**src/rtl/fetch_pkg.sv**
```systemverilog
// Shared fetch-stage types and constants: word width, the canonical NOP and the IF/ID payload.
package fetch_pkg;

  localparam int XLEN = 32;
  localparam logic [XLEN-1:0] NOP_INSTR = 32'h0000_0013;
  localparam logic [XLEN-1:0] RESET_PC_DEFAULT = 32'h0000_0000;

  typedef struct packed {
    logic            valid;
    logic            fetch_err;
    logic [XLEN-1:0] pc;
    logic [XLEN-1:0] instr;
  } if_id_t;

endpackage

```
**src/rtl/instr_fetch_unit_pc_reg.sv**
```systemverilog
// Program counter with redirect > stall > +4 next-PC selection and a sticky misaligned-target flag.
module pc_reg
  import fetch_pkg::*;
#(
  parameter logic [XLEN-1:0] RESET_PC = RESET_PC_DEFAULT
) (
  input  logic            clk_i,
  input  logic            rst_ni,
  input  logic            stall_i,
  input  logic            redirect_i,
  input  logic [XLEN-1:0] redirect_pc_i,
  output logic [XLEN-1:0] pc_o,
  output logic            misalign_err_o
);

  logic [XLEN-1:0] pc_q, pc_d;
  logic            misalign_q, misalign_d;

  always_comb begin
    pc_d = pc_q;
    if (redirect_i) begin
      pc_d = {redirect_pc_i[XLEN-1:2], 2'b00};
    end else if (!stall_i) begin
      pc_d = pc_q + XLEN'(4);
    end
    misalign_d = misalign_q | (redirect_i & (|redirect_pc_i[1:0]));
  end

  always_ff @(posedge clk_i or negedge rst_ni) begin
    if (!rst_ni) begin
      pc_q       <= RESET_PC;
      misalign_q <= 1'b0;
    end else begin
      pc_q       <= pc_d;
      misalign_q <= misalign_d;
    end
  end

  assign pc_o           = pc_q;
  assign misalign_err_o = misalign_q;

endmodule

```
**src/rtl/instr_fetch_unit.sv**
```systemverilog
// RV32I fetch stage: drives the ROM word address from the PC and captures the fetched word into IF/ID.
module instr_fetch_unit
  import fetch_pkg::*;
#(
  parameter int              ROM_DEPTH = 1024,
  parameter logic [XLEN-1:0] RESET_PC  = RESET_PC_DEFAULT,
  localparam int             AW        = $clog2(ROM_DEPTH)
) (
  input  logic            CLK,
  input  logic            RESET_N,
  input  logic            stall,
  input  logic            redirect,
  input  logic [XLEN-1:0] redirect_pc,
  output logic [AW-1:0]   rom_addr,
  input  logic [XLEN-1:0] rom_data,
  output logic            if_id_valid,
  output logic [XLEN-1:0] if_id_instr,
  output logic [XLEN-1:0] if_id_pc,
  output logic            if_id_fetch_err,
  output logic            misalign_err
);

  logic [XLEN-1:0] pc_q;
  logic            in_range;
  if_id_t          if_id_q, if_id_d;

  pc_reg #(
    .RESET_PC(RESET_PC)
  ) u_pc_reg (
    .clk_i         (CLK),
    .rst_ni        (RESET_N),
    .stall_i       (stall),
    .redirect_i    (redirect),
    .redirect_pc_i (redirect_pc),
    .pc_o          (pc_q),
    .misalign_err_o(misalign_err)
  );

  // Addresses past the ROM fault instead of aliasing back onto low words.
  assign in_range = (pc_q[XLEN-1:AW+2] == '0);
  assign rom_addr = pc_q[AW+1:2];

  always_comb begin
    if_id_d = if_id_q;
    if (redirect) begin
      if_id_d.valid     = 1'b0;
      if_id_d.fetch_err = 1'b0;
      if_id_d.pc        = '0;
      if_id_d.instr     = NOP_INSTR;
    end else if (!stall) begin
      if_id_d.valid     = 1'b1;
      if_id_d.fetch_err = ~in_range;
      if_id_d.pc        = pc_q;
      if_id_d.instr     = in_range ? rom_data : NOP_INSTR;
    end
  end

  always_ff @(posedge CLK or negedge RESET_N) begin
    if (!RESET_N) begin
      if_id_q.valid     <= 1'b0;
      if_id_q.fetch_err <= 1'b0;
      if_id_q.pc        <= '0;
      if_id_q.instr     <= NOP_INSTR;
    end else begin
      if_id_q <= if_id_d;
    end
  end

  assign if_id_valid     = if_id_q.valid;
  assign if_id_instr     = if_id_q.instr;
  assign if_id_pc        = if_id_q.pc;
  assign if_id_fetch_err = if_id_q.fetch_err;

endmodule

```
**config.mk**
```make
export PLATFORM = ihp-sg13g2
export DESIGN_NAME = instr_fetch_unit
export DESIGN_NICKNAME = d
export VERILOG_FILES = /design/src/rtl/fetch_pkg.sv /design/src/rtl/instr_fetch_unit_pc_reg.sv /design/src/rtl/instr_fetch_unit.sv
export SDC_FILE = /design/constraint.sdc
export NUM_CORES = 1
export LEC_CHECK = 0
export BUFFER_PORTS_ARGS = -buffer_cell sg13g2_buf_2
export CAP_MARGIN = 25
export CORE_ASPECT_RATIO = 0.8
export CORE_MARGIN = 17
export CORE_UTILIZATION = 52
export DETAILED_ROUTE_END_ITERATION = 10
export PLACE_DENSITY = 0.92
export SYNTH_ARGS = -nofsm -noshare
export SYNTH_HDL_FRONTEND = slang
export SYNTH_SLANG_ARGS = --single-unit
```
**constraint.sdc**
```tcl
create_clock -name CLK -period 1.7 [get_ports CLK]
set_input_delay 0.085 -clock CLK [delete_from_list [all_inputs] [get_ports CLK]]
set_output_delay 0.085 -clock CLK [all_outputs]
set_load 0.01 [all_outputs]
```
Word-level counts from Yosys, hierarchy flattened
Cells that the tools add are included.

Add/subtract/negate cells: 1. Eq/ne operators: 1. Multiplexer cells: 5. Bitwise operators: 3. Reduce and logical (&&, ||, !) cells: 2.

Operators by type and width (count): 2-to-1 mux 66 bit (2); 2-to-1 mux 32 bit (3); adder 32 x 3 -> 32 bit (second input constant) (1); zero test 20 bit (1); != test 2 x 1 -> 1 bit (second input constant) (1); OR reduction 2 bit (1); AND 1 bit (1); NOT 1 bit (1); bitwise OR 1 bit (1).

Register bits: 99. Input bits: 68. Output and inout port bits: 77.

Depth between registers and ports, before layout
Gate-level depths: netlist of the first run.

Word-level depth: 4. Mapped depth: 6.

Cells and area by module
From an unflattened synthesis of the first run, not the netlist that was laid out.

Cell total of the unflattened synthesis: 492. Area total of the unflattened synthesis: 8611.1 µm².

Modules (own cells, without submodules): instr_fetch_unit (instances 1, cells each 306, area each 5432.3 µm², sequential area each 3233.3 µm²); pc_reg (instances 1, cells each 186, area each 3178.8 µm², sequential area each 1518.7 µm²).

Worst setup path after synthesis of the first run
No wires, ideal clock.

Kind: register to register. Start: reg u_pc_reg.pc_q[5] (netlist: u_pc_reg.pc_o[5]). End: reg u_pc_reg.pc_q[23] (netlist: u_pc_reg.pc_o[23]). Data arrival time: 1.098 ns. Data required time: 1.572 ns. Path slack: 0.474 ns. Stages on the path, launching flop included: 7. Buffers on the path: 1. Cell sequence: dfrbpq_1 > nand4_1 > nor4_2 > buf_4 > nand4_1 > xor2_1 > o21ai_1.

Longest elaborated chain between the ends: 3.

Ends and longest elaborated chain: start: declaration (line instr_fetch_unit_pc_reg.sv:16) `logic [XLEN-1:0] pc_q, pc_d;`; start signal: assignment (line instr_fetch_unit_pc_reg.sv:34) `pc_q <= pc_d;`; adder 32 x 3 -> 32 bit (line instr_fetch_unit_pc_reg.sv:24) `pc_d = pc_q + XLEN'(4);`; 2-to-1 mux 32 bit (line instr_fetch_unit_pc_reg.sv:23) `end else if (!stall_i) begin`; 2-to-1 mux 32 bit (line instr_fetch_unit_pc_reg.sv:21) `if (redirect_i) begin`.

No other way between the ends. The select of a mux whose other input is x is not followed. A chain may end at the register's enable or synchronous reset.

Final worst setup path of the first run
Start: reg u_pc_reg.pc_q[2] (netlist: u_pc_reg.pc_o[2]). End: reg u_pc_reg.pc_q[16] (netlist: u_pc_reg.pc_o[16]).

The elaborated chain is that of the path after synthesis.

==> results of run 1 <==
[worst max path at each step]
stage	startpoint	endpoint	slack, ps
after floorplan	u_pc_reg.pc_o[5]	u_pc_reg.pc_o[23]	470
after CTS	u_pc_reg.pc_o[2]	u_pc_reg.pc_o[16]	190
after global placement	u_pc_reg.pc_o[5]	u_pc_reg.pc_o[16]	270
final	u_pc_reg.pc_o[2]	u_pc_reg.pc_o[16]	130
after detailed placement	u_pc_reg.pc_o[2]	u_pc_reg.pc_o[16]	210
after global routing	u_pc_reg.pc_o[12]	u_pc_reg.pc_o[18]	60
[power breakdown]
group | total [uW] | internal (uW) | switching [uW]
Combinational | 445 | 246 | 199
Sequential | 3240 | 3170 | 79.1
Clock | 1250 | 709 | 540
Total | 4940 | 4120 | 819
[per-layer routing]
metal,GRT usage (%),part of all wire (%),routed length [um],up-vias
Metal5,0,0,0,-
Metal4,0.794,4.5,850,0
Metal3,14.3,40,7500,107
Metal2,26.9,56,10600,1878
Metal1,-,-,-,2043
[flip-flops by register name (all words and copies together) (netlist names)]
name                     count
u_pc_reg.pc_o               30
if_id_instr                 32
if_id_pc                    31
u_pc_reg.misalign_err_o      1
if_id_valid                  1
if_id_fetch_err              1
[critical path, stage by stage (launching register included)]
cell and delay, ps:
dfrbpq_1 240, nand4_1 270, nor4_2 400, buf_1 180, nand3_1 120, xor2_1 120
o21ai_1 100
[cell families after synthesis]
logic type      count (synthesis)  synth area share, %
mux                             1                0.226
xor+xnor                       30                 5.43
simple gates                  181                 19.9
buf+inv                        42                 3.78
flops                          96                 58.7
compound gates                 93                 12.0
[metrics by stage]
step	hold slack [ps]	total power, uW
after floorplan	182	3420
after global placement	253	3590
after detailed placement	255	3610
after CTS	283	4950
after global routing	269	5090
final	282	4940
[layout make-up]
class                           count  area (um^2)  area share (%)
Clock buffer                       17          392            3.57
Inverter                            5         27.2           0.248
Multi-Input combinational cell    305         3010            27.4
Sequential cell                    96         4700            42.9
Timing Repair Buffer              268         2830            25.8
[Yosys cell counts (all sizes together), types with 5 or more instances]
cell type  number  area share [%]
nand2          68             6.2
o21ai          30             3.4
nand4           7            0.95
nor2            6            0.54
nor4            9             1.8
a21oi          31             3.5
buf            37             3.4
xor2           22             4.0
nand3          14             1.6
nand2b         29             3.3
and2           32             3.6
nor2b           8            0.91
xnor2           8             1.4
dfrbpq         96              59
inv             5            0.34
a21o           32             5.1
[timing repair]
item / in CTS / in global routing
endpoints found under the hold margin: 66 / 0
hold buffers: 69 / 0
endpoints found under the setup margin: 0 / 0
==> impl_metrics.env, run 1 <==
export IMPL_cts_buffers=17
export IMPL_grt_pass1_wl_um=29300
export IMPL_antenna_found_initial=0
export IMPL_drv_fanout=1
export IMPL_core_area_mm2=0.0146
export IMPL_fin_util_pct=74.9
export IMPL_place_area_mm2=0.00945
export IMPL_hold_path_depth=1
export IMPL_power_density_mw_per_mm2=450
export IMPL_dp_hpwl_um=13900
export IMPL_cts_resized=0
export IMPL_synth_cell_area_mm2=0.00801
export IMPL_tap_cells=0
export IMPL_area_delta_synth_final_pct=36.8
export IMPL_pre_cts_slack_ps=212
export IMPL_wire_per_inst_um=27.4
export IMPL_h_tree_depth=4
export IMPL_root_buffer="buf_4"
export IMPL_first_pass_iters=4
export IMPL_tns_ps=0
export IMPL_cts_path_max_buffers=2
export IMPL_numPlacedInstances=605
export IMPL_synth_seq_area_share_pct=58.7
export IMPL_final_cell_mix="145 x buf_2, 96 x dfrbpq_1, 69 x dlygate4sd3_1"
export IMPL_power_leakage_uw=0.323
export IMPL_fmax_mhz=637
export IMPL_grt_pass1_vias=4178
export IMPL_clkSinkCount=96
export IMPL_gp_congestion=0.523
export IMPL_synth_ff_type="dfrbpq_1"
export IMPL_r2r_end="u_pc_reg.pc_o[16]"
export IMPL_irDropWorstVdd_v=0.0113
export IMPL_hold_start="u_pc_reg.misalign_err_o"
export IMPL_wirelength_um=18900
export IMPL_cp_arrival_ps=1760
export IMPL_regToRegSetupSlack_ps=130
export IMPL_die_h_um=145
export IMPL_grt_overflow=0
export IMPL_r2r_start="u_pc_reg.pc_o[2]"
export IMPL_violations="fanout limit"
export IMPL_cts_setup_buffers=0
export IMPL_critPathKind="reg2reg"
export IMPL_drive_gt1_share_pct=24.0
export IMPL_worst_slack_ps=130
export IMPL_clock_latency_ps=330
export IMPL_min_period_ps=1570
export IMPL_die_w_um=173
export IMPL_portBuffers=144
export IMPL_die_area_mm2=0.0251
export IMPL_diodes=0
export IMPL_path_clk_slew_ps=40
export IMPL_start_util_pct=54.8
export IMPL_hold_viol=0
export IMPL_ys_types=22
export IMPL_num_vias=4028
export IMPL_synth_warnings=1
export IMPL_drc_errors=0
export IMPL_avgViaCountPerCell=5.83
export IMPL_syn_area_per_cell_um2=18.1
export IMPL_track_usage_pct=10.1
export IMPL_rr_worst_depth=6
export IMPL_stdcell_count=691
export IMPL_finalCritPeriodShare_pct=92.3
export IMPL_fillers=588
export IMPL_finalClockSkew_ps=5.28
export IMPL_ant_nets=0
export IMPL_worstPathRequired_ps=1890
export IMPL_setup_violations=0
export IMPL_outcome="finished, violations left"
export IMPL_fin_nets=761
export IMPL_cap_violations=0
export IMPL_hold_path_end="u_pc_reg.misalign_err_o"
export IMPL_tightest_slew_ps=379
export IMPL_crit_path_max_fanout=8
export IMPL_fin_area_mm2=0.0110
export IMPL_syn_inst=443
export IMPL_postSynthNetCount=511
export IMPL_report_final_slew_viol_count=0
export IMPL_num_rows=28
export IMPL_endpoint_kind="register"
export IMPL_relSlewSlack_pct=84.9
export IMPL_min_path_type="reg2reg"
export IMPL_ys_ff_latch=96
export IMPL_grt_max_degree=17
export IMPL_rsz0062_at_grt="no"
export IMPL_cts_tree="built"
export IMPL_layout_commonest_cell="buf_2"
export IMPL_drt_initial_drc_count=357
export IMPL_io_pins=145
export IMPL_critPathLaunchType="register"
(Power assumes the default switching activity.)
==> run 2, diff against run 1 <==
--- a/config.mk
+++ b/config.mk
@@ -12,6 +12,7 @@
 export CORE_UTILIZATION = 52
 export DETAILED_ROUTE_END_ITERATION = 10
 export PLACE_DENSITY = 0.92
+export REMOVE_ABC_BUFFERS = 1
 export SYNTH_ARGS = -nofsm -noshare
 export SYNTH_HDL_FRONTEND = slang
 export SYNTH_SLANG_ARGS = --single-unit
==> run 2 against run 1 <==
Compared with the run above:
- the flow still finishes with violations (fanout limit)
- first-iteration DRC count fell by 21%
- via count is 1.5% higher
- clock skew is essentially flat
- clock-buffer cell count stayed put
- non-clock buffer count shrank 1
- highest routed layer is now Metal5
==> impl_metrics.env, run 2 (synthesis gave the netlist of run 1 again) <==
export IMPL_wl_metal3_um=7240
export IMPL_regToRegSetupSlack_ps=180
export IMPL_critPathKind="reg2reg"
export IMPL_slowest_delay_ps=280
export IMPL_irDropWorstVdd_v=0.00811
export IMPL_first_pass_iters=4
export IMPL_setup_violations=0
export IMPL_io_pins=145
export IMPL_violations="fanout limit"
export IMPL_tap_cells=0
export IMPL_crit_path_max_fanout=7
export IMPL_cp_arrival_ps=1730
export IMPL_drive_gt1_share_pct=24.2
export IMPL_outcome="finished, violations left"
export IMPL_path_clk_slew_ps=40
export IMPL_die_h_um=145
export IMPL_portBuffers=144
export IMPL_area_delta_synth_final_pct=36.4
export IMPL_power_leakage_uw=0.325
export IMPL_clock_latency_ps=330
export IMPL_wl_metal2_um=11000
export IMPL_cts_buffers=17
export IMPL_drt_initial_drc_count=281
export IMPL_largest_register_ff_count=32
export IMPL_numPlacedInstances=606
export IMPL_layout_commonest_cell="buf_2"
export IMPL_finalCritPeriodShare_pct=89.4
export IMPL_grt_pass1_wl_um=29600
export IMPL_endpoint_kind="register"
export IMPL_stdcell_count=690
export IMPL_num_rows=28
export IMPL_min_path_type="in2reg"
export IMPL_wirelength_um=19400
export IMPL_core_area_mm2=0.0146
export IMPL_avgViaCountPerCell=5.93
export IMPL_track_usage_pct=10.3
export IMPL_fin_util_pct=74.7
export IMPL_fillers=595
export IMPL_critPathLaunchType="register"
export IMPL_ant_nets=0
export IMPL_gp_congestion=0.548
export IMPL_dr_wl_metal4_um=1180
export IMPL_total_power_uw=4930
export IMPL_min_period_ps=1520
export IMPL_finalClockSkew_ps=5.72
export IMPL_clkSinkCount=96
export IMPL_cp_cell_sequence="nor4_1, nand2_1, nor4_2, buf_1, buf_2, a21o_1"
export IMPL_cap_violations=0
export IMPL_diodes=0
export IMPL_drv_fanout=1
export IMPL_hold_viol=0
export IMPL_die_w_um=173
export IMPL_fmax_mhz=658
export IMPL_start_util_pct=54.8
export IMPL_grt_max_degree=17
export IMPL_worstPathRequired_ps=1910
export IMPL_cts_tree="built"
export IMPL_h_tree_depth=4
export IMPL_wire_per_inst_um=28.1
export IMPL_num_vias=4089
export IMPL_tns_ps=0
export IMPL_grt_pass1_vias=4131
export IMPL_tightest_slew_ps=374
export IMPL_antenna_found_initial=0
export IMPL_crit_path_top_delay_cell="nor4_2"
export IMPL_root_buffer="buf_4"
export IMPL_rsz0062_at_grt="no"
export IMPL_grt_overflow=0
export IMPL_power_density_mw_per_mm2=451
export IMPL_drc_errors=0
export IMPL_die_area_mm2=0.0251
export IMPL_report_final_slew_viol_count=0
export IMPL_cts_path_max_buffers=2
export IMPL_fin_nets=760
export IMPL_relSlewSlack_pct=85.1
export IMPL_final_cell_mix="145 x buf_2, 96 x dfrbpq_1, 68 x nand2_1"
export IMPL_dp_hpwl_um=13700
-- run 2: cell types whose count changed in the layout (fill, tap and decap cells not counted) --
cell,change
buf_1,+2
buf_4,+1
dlygate4sd3_1,-4
-- run 2: critical path, delay by kind of cell (launching register included) --
family / cells / cell delay (ps)
simple gates: 3 / 650
flops: 1 / 240
buf+inv: 2 / 370
compound gates: 1 / 150
-- run 2: stage by stage --
| stage | hold WS (ps) | instance area (um^2) | setup WS, ps |
|---|---|---|---|
| after floorplan | 138 | 7740 | 180 |
| after global placement | 250 | 9450 | 264 |
| after detailed placement | 255 | 9450 | 147 |
| after CTS | 76.6 | 10900 | 131 |
| after global routing | 81.8 | 10900 | 66.1 |
| final | 86.3 | 10900 | 180 |
-- run 2: final timing paths --
check,to,cells past startpoint,from
hold reg to reg,u_pc_reg.misalign_err_o,1,u_pc_reg.misalign_err_o
min in group asynchronous,if_id_fetch_err,2,RESET_N
setup / recovery,if_id_instr[25],6,u_pc_reg.pc_o[14]
max in group asynchronous,if_id_pc[25],4,RESET_N
setup reg to reg,if_id_instr[25],6,u_pc_reg.pc_o[14]
hold / removal,if_id_instr[9],3,redirect
-- run 2: routing by layer --
layer	vias up	share of wire, %	GRT usage, %
Metal3	148	37	13.8
Metal2	1891	57	29.2
Metal4	3	6.1	0.415
Metal5	-	0.088	0
Metal1	2047	-	-
-- run 2: where the power goes --
| group | switching [uW] | internal [uW] |
|---|---|---|
| Clock | 542 | 709 |
| Sequential | 76.8 | 3170 |
| Combinational | 195 | 242 |
| Total | 814 | 4120 |
-- run 2: what timing repair did --
action                                  4_1_cts  5_1_grt
resized for setup                             0        0
hold buffers                                 65        0
endpoints found under the hold margin        67        0
endpoints found under the setup margin        0        1
setup buffers                                 0        2
-- run 2: cell type report --
type | count | area, um^2 | area share (%)
Inverter | 5 | 27.2 | 0.249
Multi-Input combinational cell | 305 | 3010 | 27.5
Timing Repair Buffer | 267 | 2800 | 25.6
Sequential cell | 96 | 4700 | 43.0
Clock buffer | 17 | 392 | 3.59
==> run 3, diff against run 2 <==
--- a/config.mk
+++ b/config.mk
@@ -9,9 +9,9 @@
 export CAP_MARGIN = 25
 export CORE_ASPECT_RATIO = 0.8
 export CORE_MARGIN = 17
-export CORE_UTILIZATION = 52
+export CORE_UTILIZATION = 56
 export DETAILED_ROUTE_END_ITERATION = 10
-export PLACE_DENSITY = 0.92
+export PLACE_DENSITY = 0.95
 export REMOVE_ABC_BUFFERS = 1
 export SYNTH_ARGS = -nofsm -noshare
 export SYNTH_HDL_FRONTEND = slang
==> constraint.sdc (replaced) <==
create_clock -name CLK -period 2 [get_ports CLK]
set_input_delay 0.1 -clock CLK [delete_from_list [all_inputs] [get_ports CLK]]
set_output_delay 0.1 -clock CLK [all_outputs]
set_load 0.01 [all_outputs]
==> run 3 against run 2 <==
Compared with the run above:
- total power down 15%
- via count grew 1.3%
- sequential power is 15% lower
- cell count decreased by 0.87%
- clock skew is 0.88 ps higher
- combinational power is 14% lower
- critical path depth is the same
- clock power down 14%
- largest cell class unchanged
- hold slack improved by 200 ps
- global-route usage is 0.98 points higher
- the run still ends with fanout limit unresolved
- setup slack better by 51 ps
==> impl_metrics.env, run 3 (synthesis gave the netlist of run 1 again) <==
export IMPL_crit_family="simple AND/OR/NAND/NOR gates"
export IMPL_io_pins=145
export IMPL_die_area_mm2=0.0237
export IMPL_diodes=0
export IMPL_avgViaCountPerCell=6.06
export IMPL_numPlacedInstances=599
export IMPL_die_w_um=168
export IMPL_tightest_slew_ps=372
export IMPL_rsz0062_at_grt="no"
export IMPL_h_tree_depth=4
export IMPL_hold_start="if_id_pc[1]"
export IMPL_fmax_mhz=565
export IMPL_num_vias=4144
export IMPL_drc_errors=0
export IMPL_cp_cell_sequence="nand4_1, nor4_2, nand3_1, xor2_1, o21ai_1, dlygate4sd3_1"
export IMPL_layout_commonest_cell="buf_2"
export IMPL_critPathLaunchType="register"
export IMPL_cts_buffers=17
export IMPL_ant_nets=0
export IMPL_finalCritPeriodShare_pct=88.5
export IMPL_power_density_mw_per_mm2=386
export IMPL_cap_violations=0
export IMPL_cts_path_max_buffers=2
export IMPL_report_final_slew_viol_count=0
export IMPL_grt_pass1_vias=4200
export IMPL_first_pass_iters=5
export IMPL_gp_congestion=0.533
export IMPL_r2r_end="u_pc_reg.pc_o[29]"
export IMPL_p_int_uw=3500
export IMPL_pwr_share_comb_pct=9.0
export IMPL_clkPwrFrac_pct=25.5
export IMPL_outcome="finished, violations left"
export IMPL_clkSinkCount=96
export IMPL_switching_share_pct=16.8
export IMPL_start_util_pct=58.8
export IMPL_antenna_found_initial=0
export IMPL_seqPwrFrac_pct=65.5
export IMPL_irDropWorstVdd_v=0.00598
export IMPL_area_delta_synth_final_pct=36.1
export IMPL_hold_path_depth=1
export IMPL_wire_per_inst_um=28.7
export IMPL_drive_gt1_share_pct=24.7
export IMPL_violations="fanout limit"
export IMPL_fin_area_mm2=0.0109
export IMPL_tap_cells=0
export IMPL_power_leakage_uw=0.269
export IMPL_dp_hpwl_um=13400
export IMPL_worstPathRequired_ps=2220
export IMPL_core_area_mm2=0.0136
export IMPL_setup_violations=0
export IMPL_grt_max_degree=17
export IMPL_critPathKind="reg2reg"
export IMPL_endpoint_kind="register"
export IMPL_drv_fanout=1
export IMPL_crit_path_top_delay_cell="nor4_2"
export IMPL_rr_worst_depth=6
export IMPL_r2r_start="u_pc_reg.pc_o[5]"
export IMPL_path_clk_slew_ps=40
export IMPL_root_buffer="buf_4"
export IMPL_fin_nets=754
export IMPL_largest_register_ff_count=32
export IMPL_finalClockSkew_ps=6.60
export IMPL_portBuffers=144
export IMPL_hold_viol=0
export IMPL_crit_path_max_fanout=7
export IMPL_grt_pass1_wl_um=30300
export IMPL_place_area_mm2=0.00941
export IMPL_final_cell_mix="148 x buf_2, 96 x dfrbpq_1, 68 x nand2_1, 68 x dlygate4sd3_1, 45 x buf_1"
export IMPL_cp_arrival_ps=1990
export IMPL_slowest_delay_ps=370
export IMPL_tns_ps=0
export IMPL_min_period_ps=1770
export IMPL_regToRegSetupSlack_ps=230
export IMPL_relSlewSlack_pct=85.2
export IMPL_drt_initial_drc_count=561
export IMPL_clock_latency_ps=330
export IMPL_min_path_type="reg2reg"
export IMPL_cts_tree="built"
export IMPL_grt_overflow=0
export IMPL_total_power_uw=4210
export IMPL_wirelength_um=19600
export IMPL_num_rows=27
export IMPL_path_buf_inv=1
export IMPL_track_usage_pct=11.3
export IMPL_fillers=472
export IMPL_die_h_um=141
export IMPL_power_switching_uw=709
export IMPL_hold_path_end="if_id_pc[1]"
export IMPL_stdcell_count=684
[run 3: final cells by class]
class	count	area (um^2)	share of cell area [%]
repair buffers	261	2780	25.5
multi-input cells	305	3010	27.6
clock buffers	17	392	3.59
inverters	5	27.2	0.249
flip-flops and latches	96	4700	43.1
[run 3: power by group through the flow]
stage                     Clock (uW)  Combinational [uW]  Sequential (uW)
final                           1080                 378             2760
after global routing            1160                 411             2760
after CTS                       1070                 371             2750
after detailed placement           0                 285             2780
after global placement             0                 277             2770
after floorplan                    0                96.6             2780
[run 3: through the flow]
step	util [%]	hold slack (ps)	setup slack [ps]
2_1_floorplan	-	153	480
3_3_place_gp	69.1	267	521
3_5_place_dp	69.1	269	490
4_1_cts	80.1	290	257
5_1_grt	80.1	288	127
6_report	80.1	288	230
[run 3: routing by layer]
metal / wire (um) / GRT usage, % / part of all wire (%)
Metal4: 1060 / 0.235 / 5.4
Metal3: 7270 / 14.6 / 37
Metal2: 11300 / 32.9 / 57
Metal5: 34 / 0 / 0.17
[run 3: worst max path at each step]
stage / from / endpoint / slack [ps] / cells past startpoint
6_report: u_pc_reg.pc_o[5] / u_pc_reg.pc_o[29] / 230 / 6
5_1_grt: u_pc_reg.pc_o[5] / u_pc_reg.pc_o[29] / 130 / 6
3_5_place_dp: u_pc_reg.pc_o[5] / u_pc_reg.pc_o[19] / 490 / 6
2_1_floorplan: u_pc_reg.pc_o[17] / if_id_instr[0] / 480 / 5
4_1_cts: u_pc_reg.pc_o[5] / u_pc_reg.pc_o[29] / 260 / 6
3_3_place_gp: u_pc_reg.pc_o[14] / if_id_instr[20] / 520 / 6
[run 3: repair_timing]
action,in CTS,in global routing
hold endpoints to repair,70,0
resized for setup,0,0
setup endpoints to repair,0,0
setup buffers,0,0
hold buffers,68,0
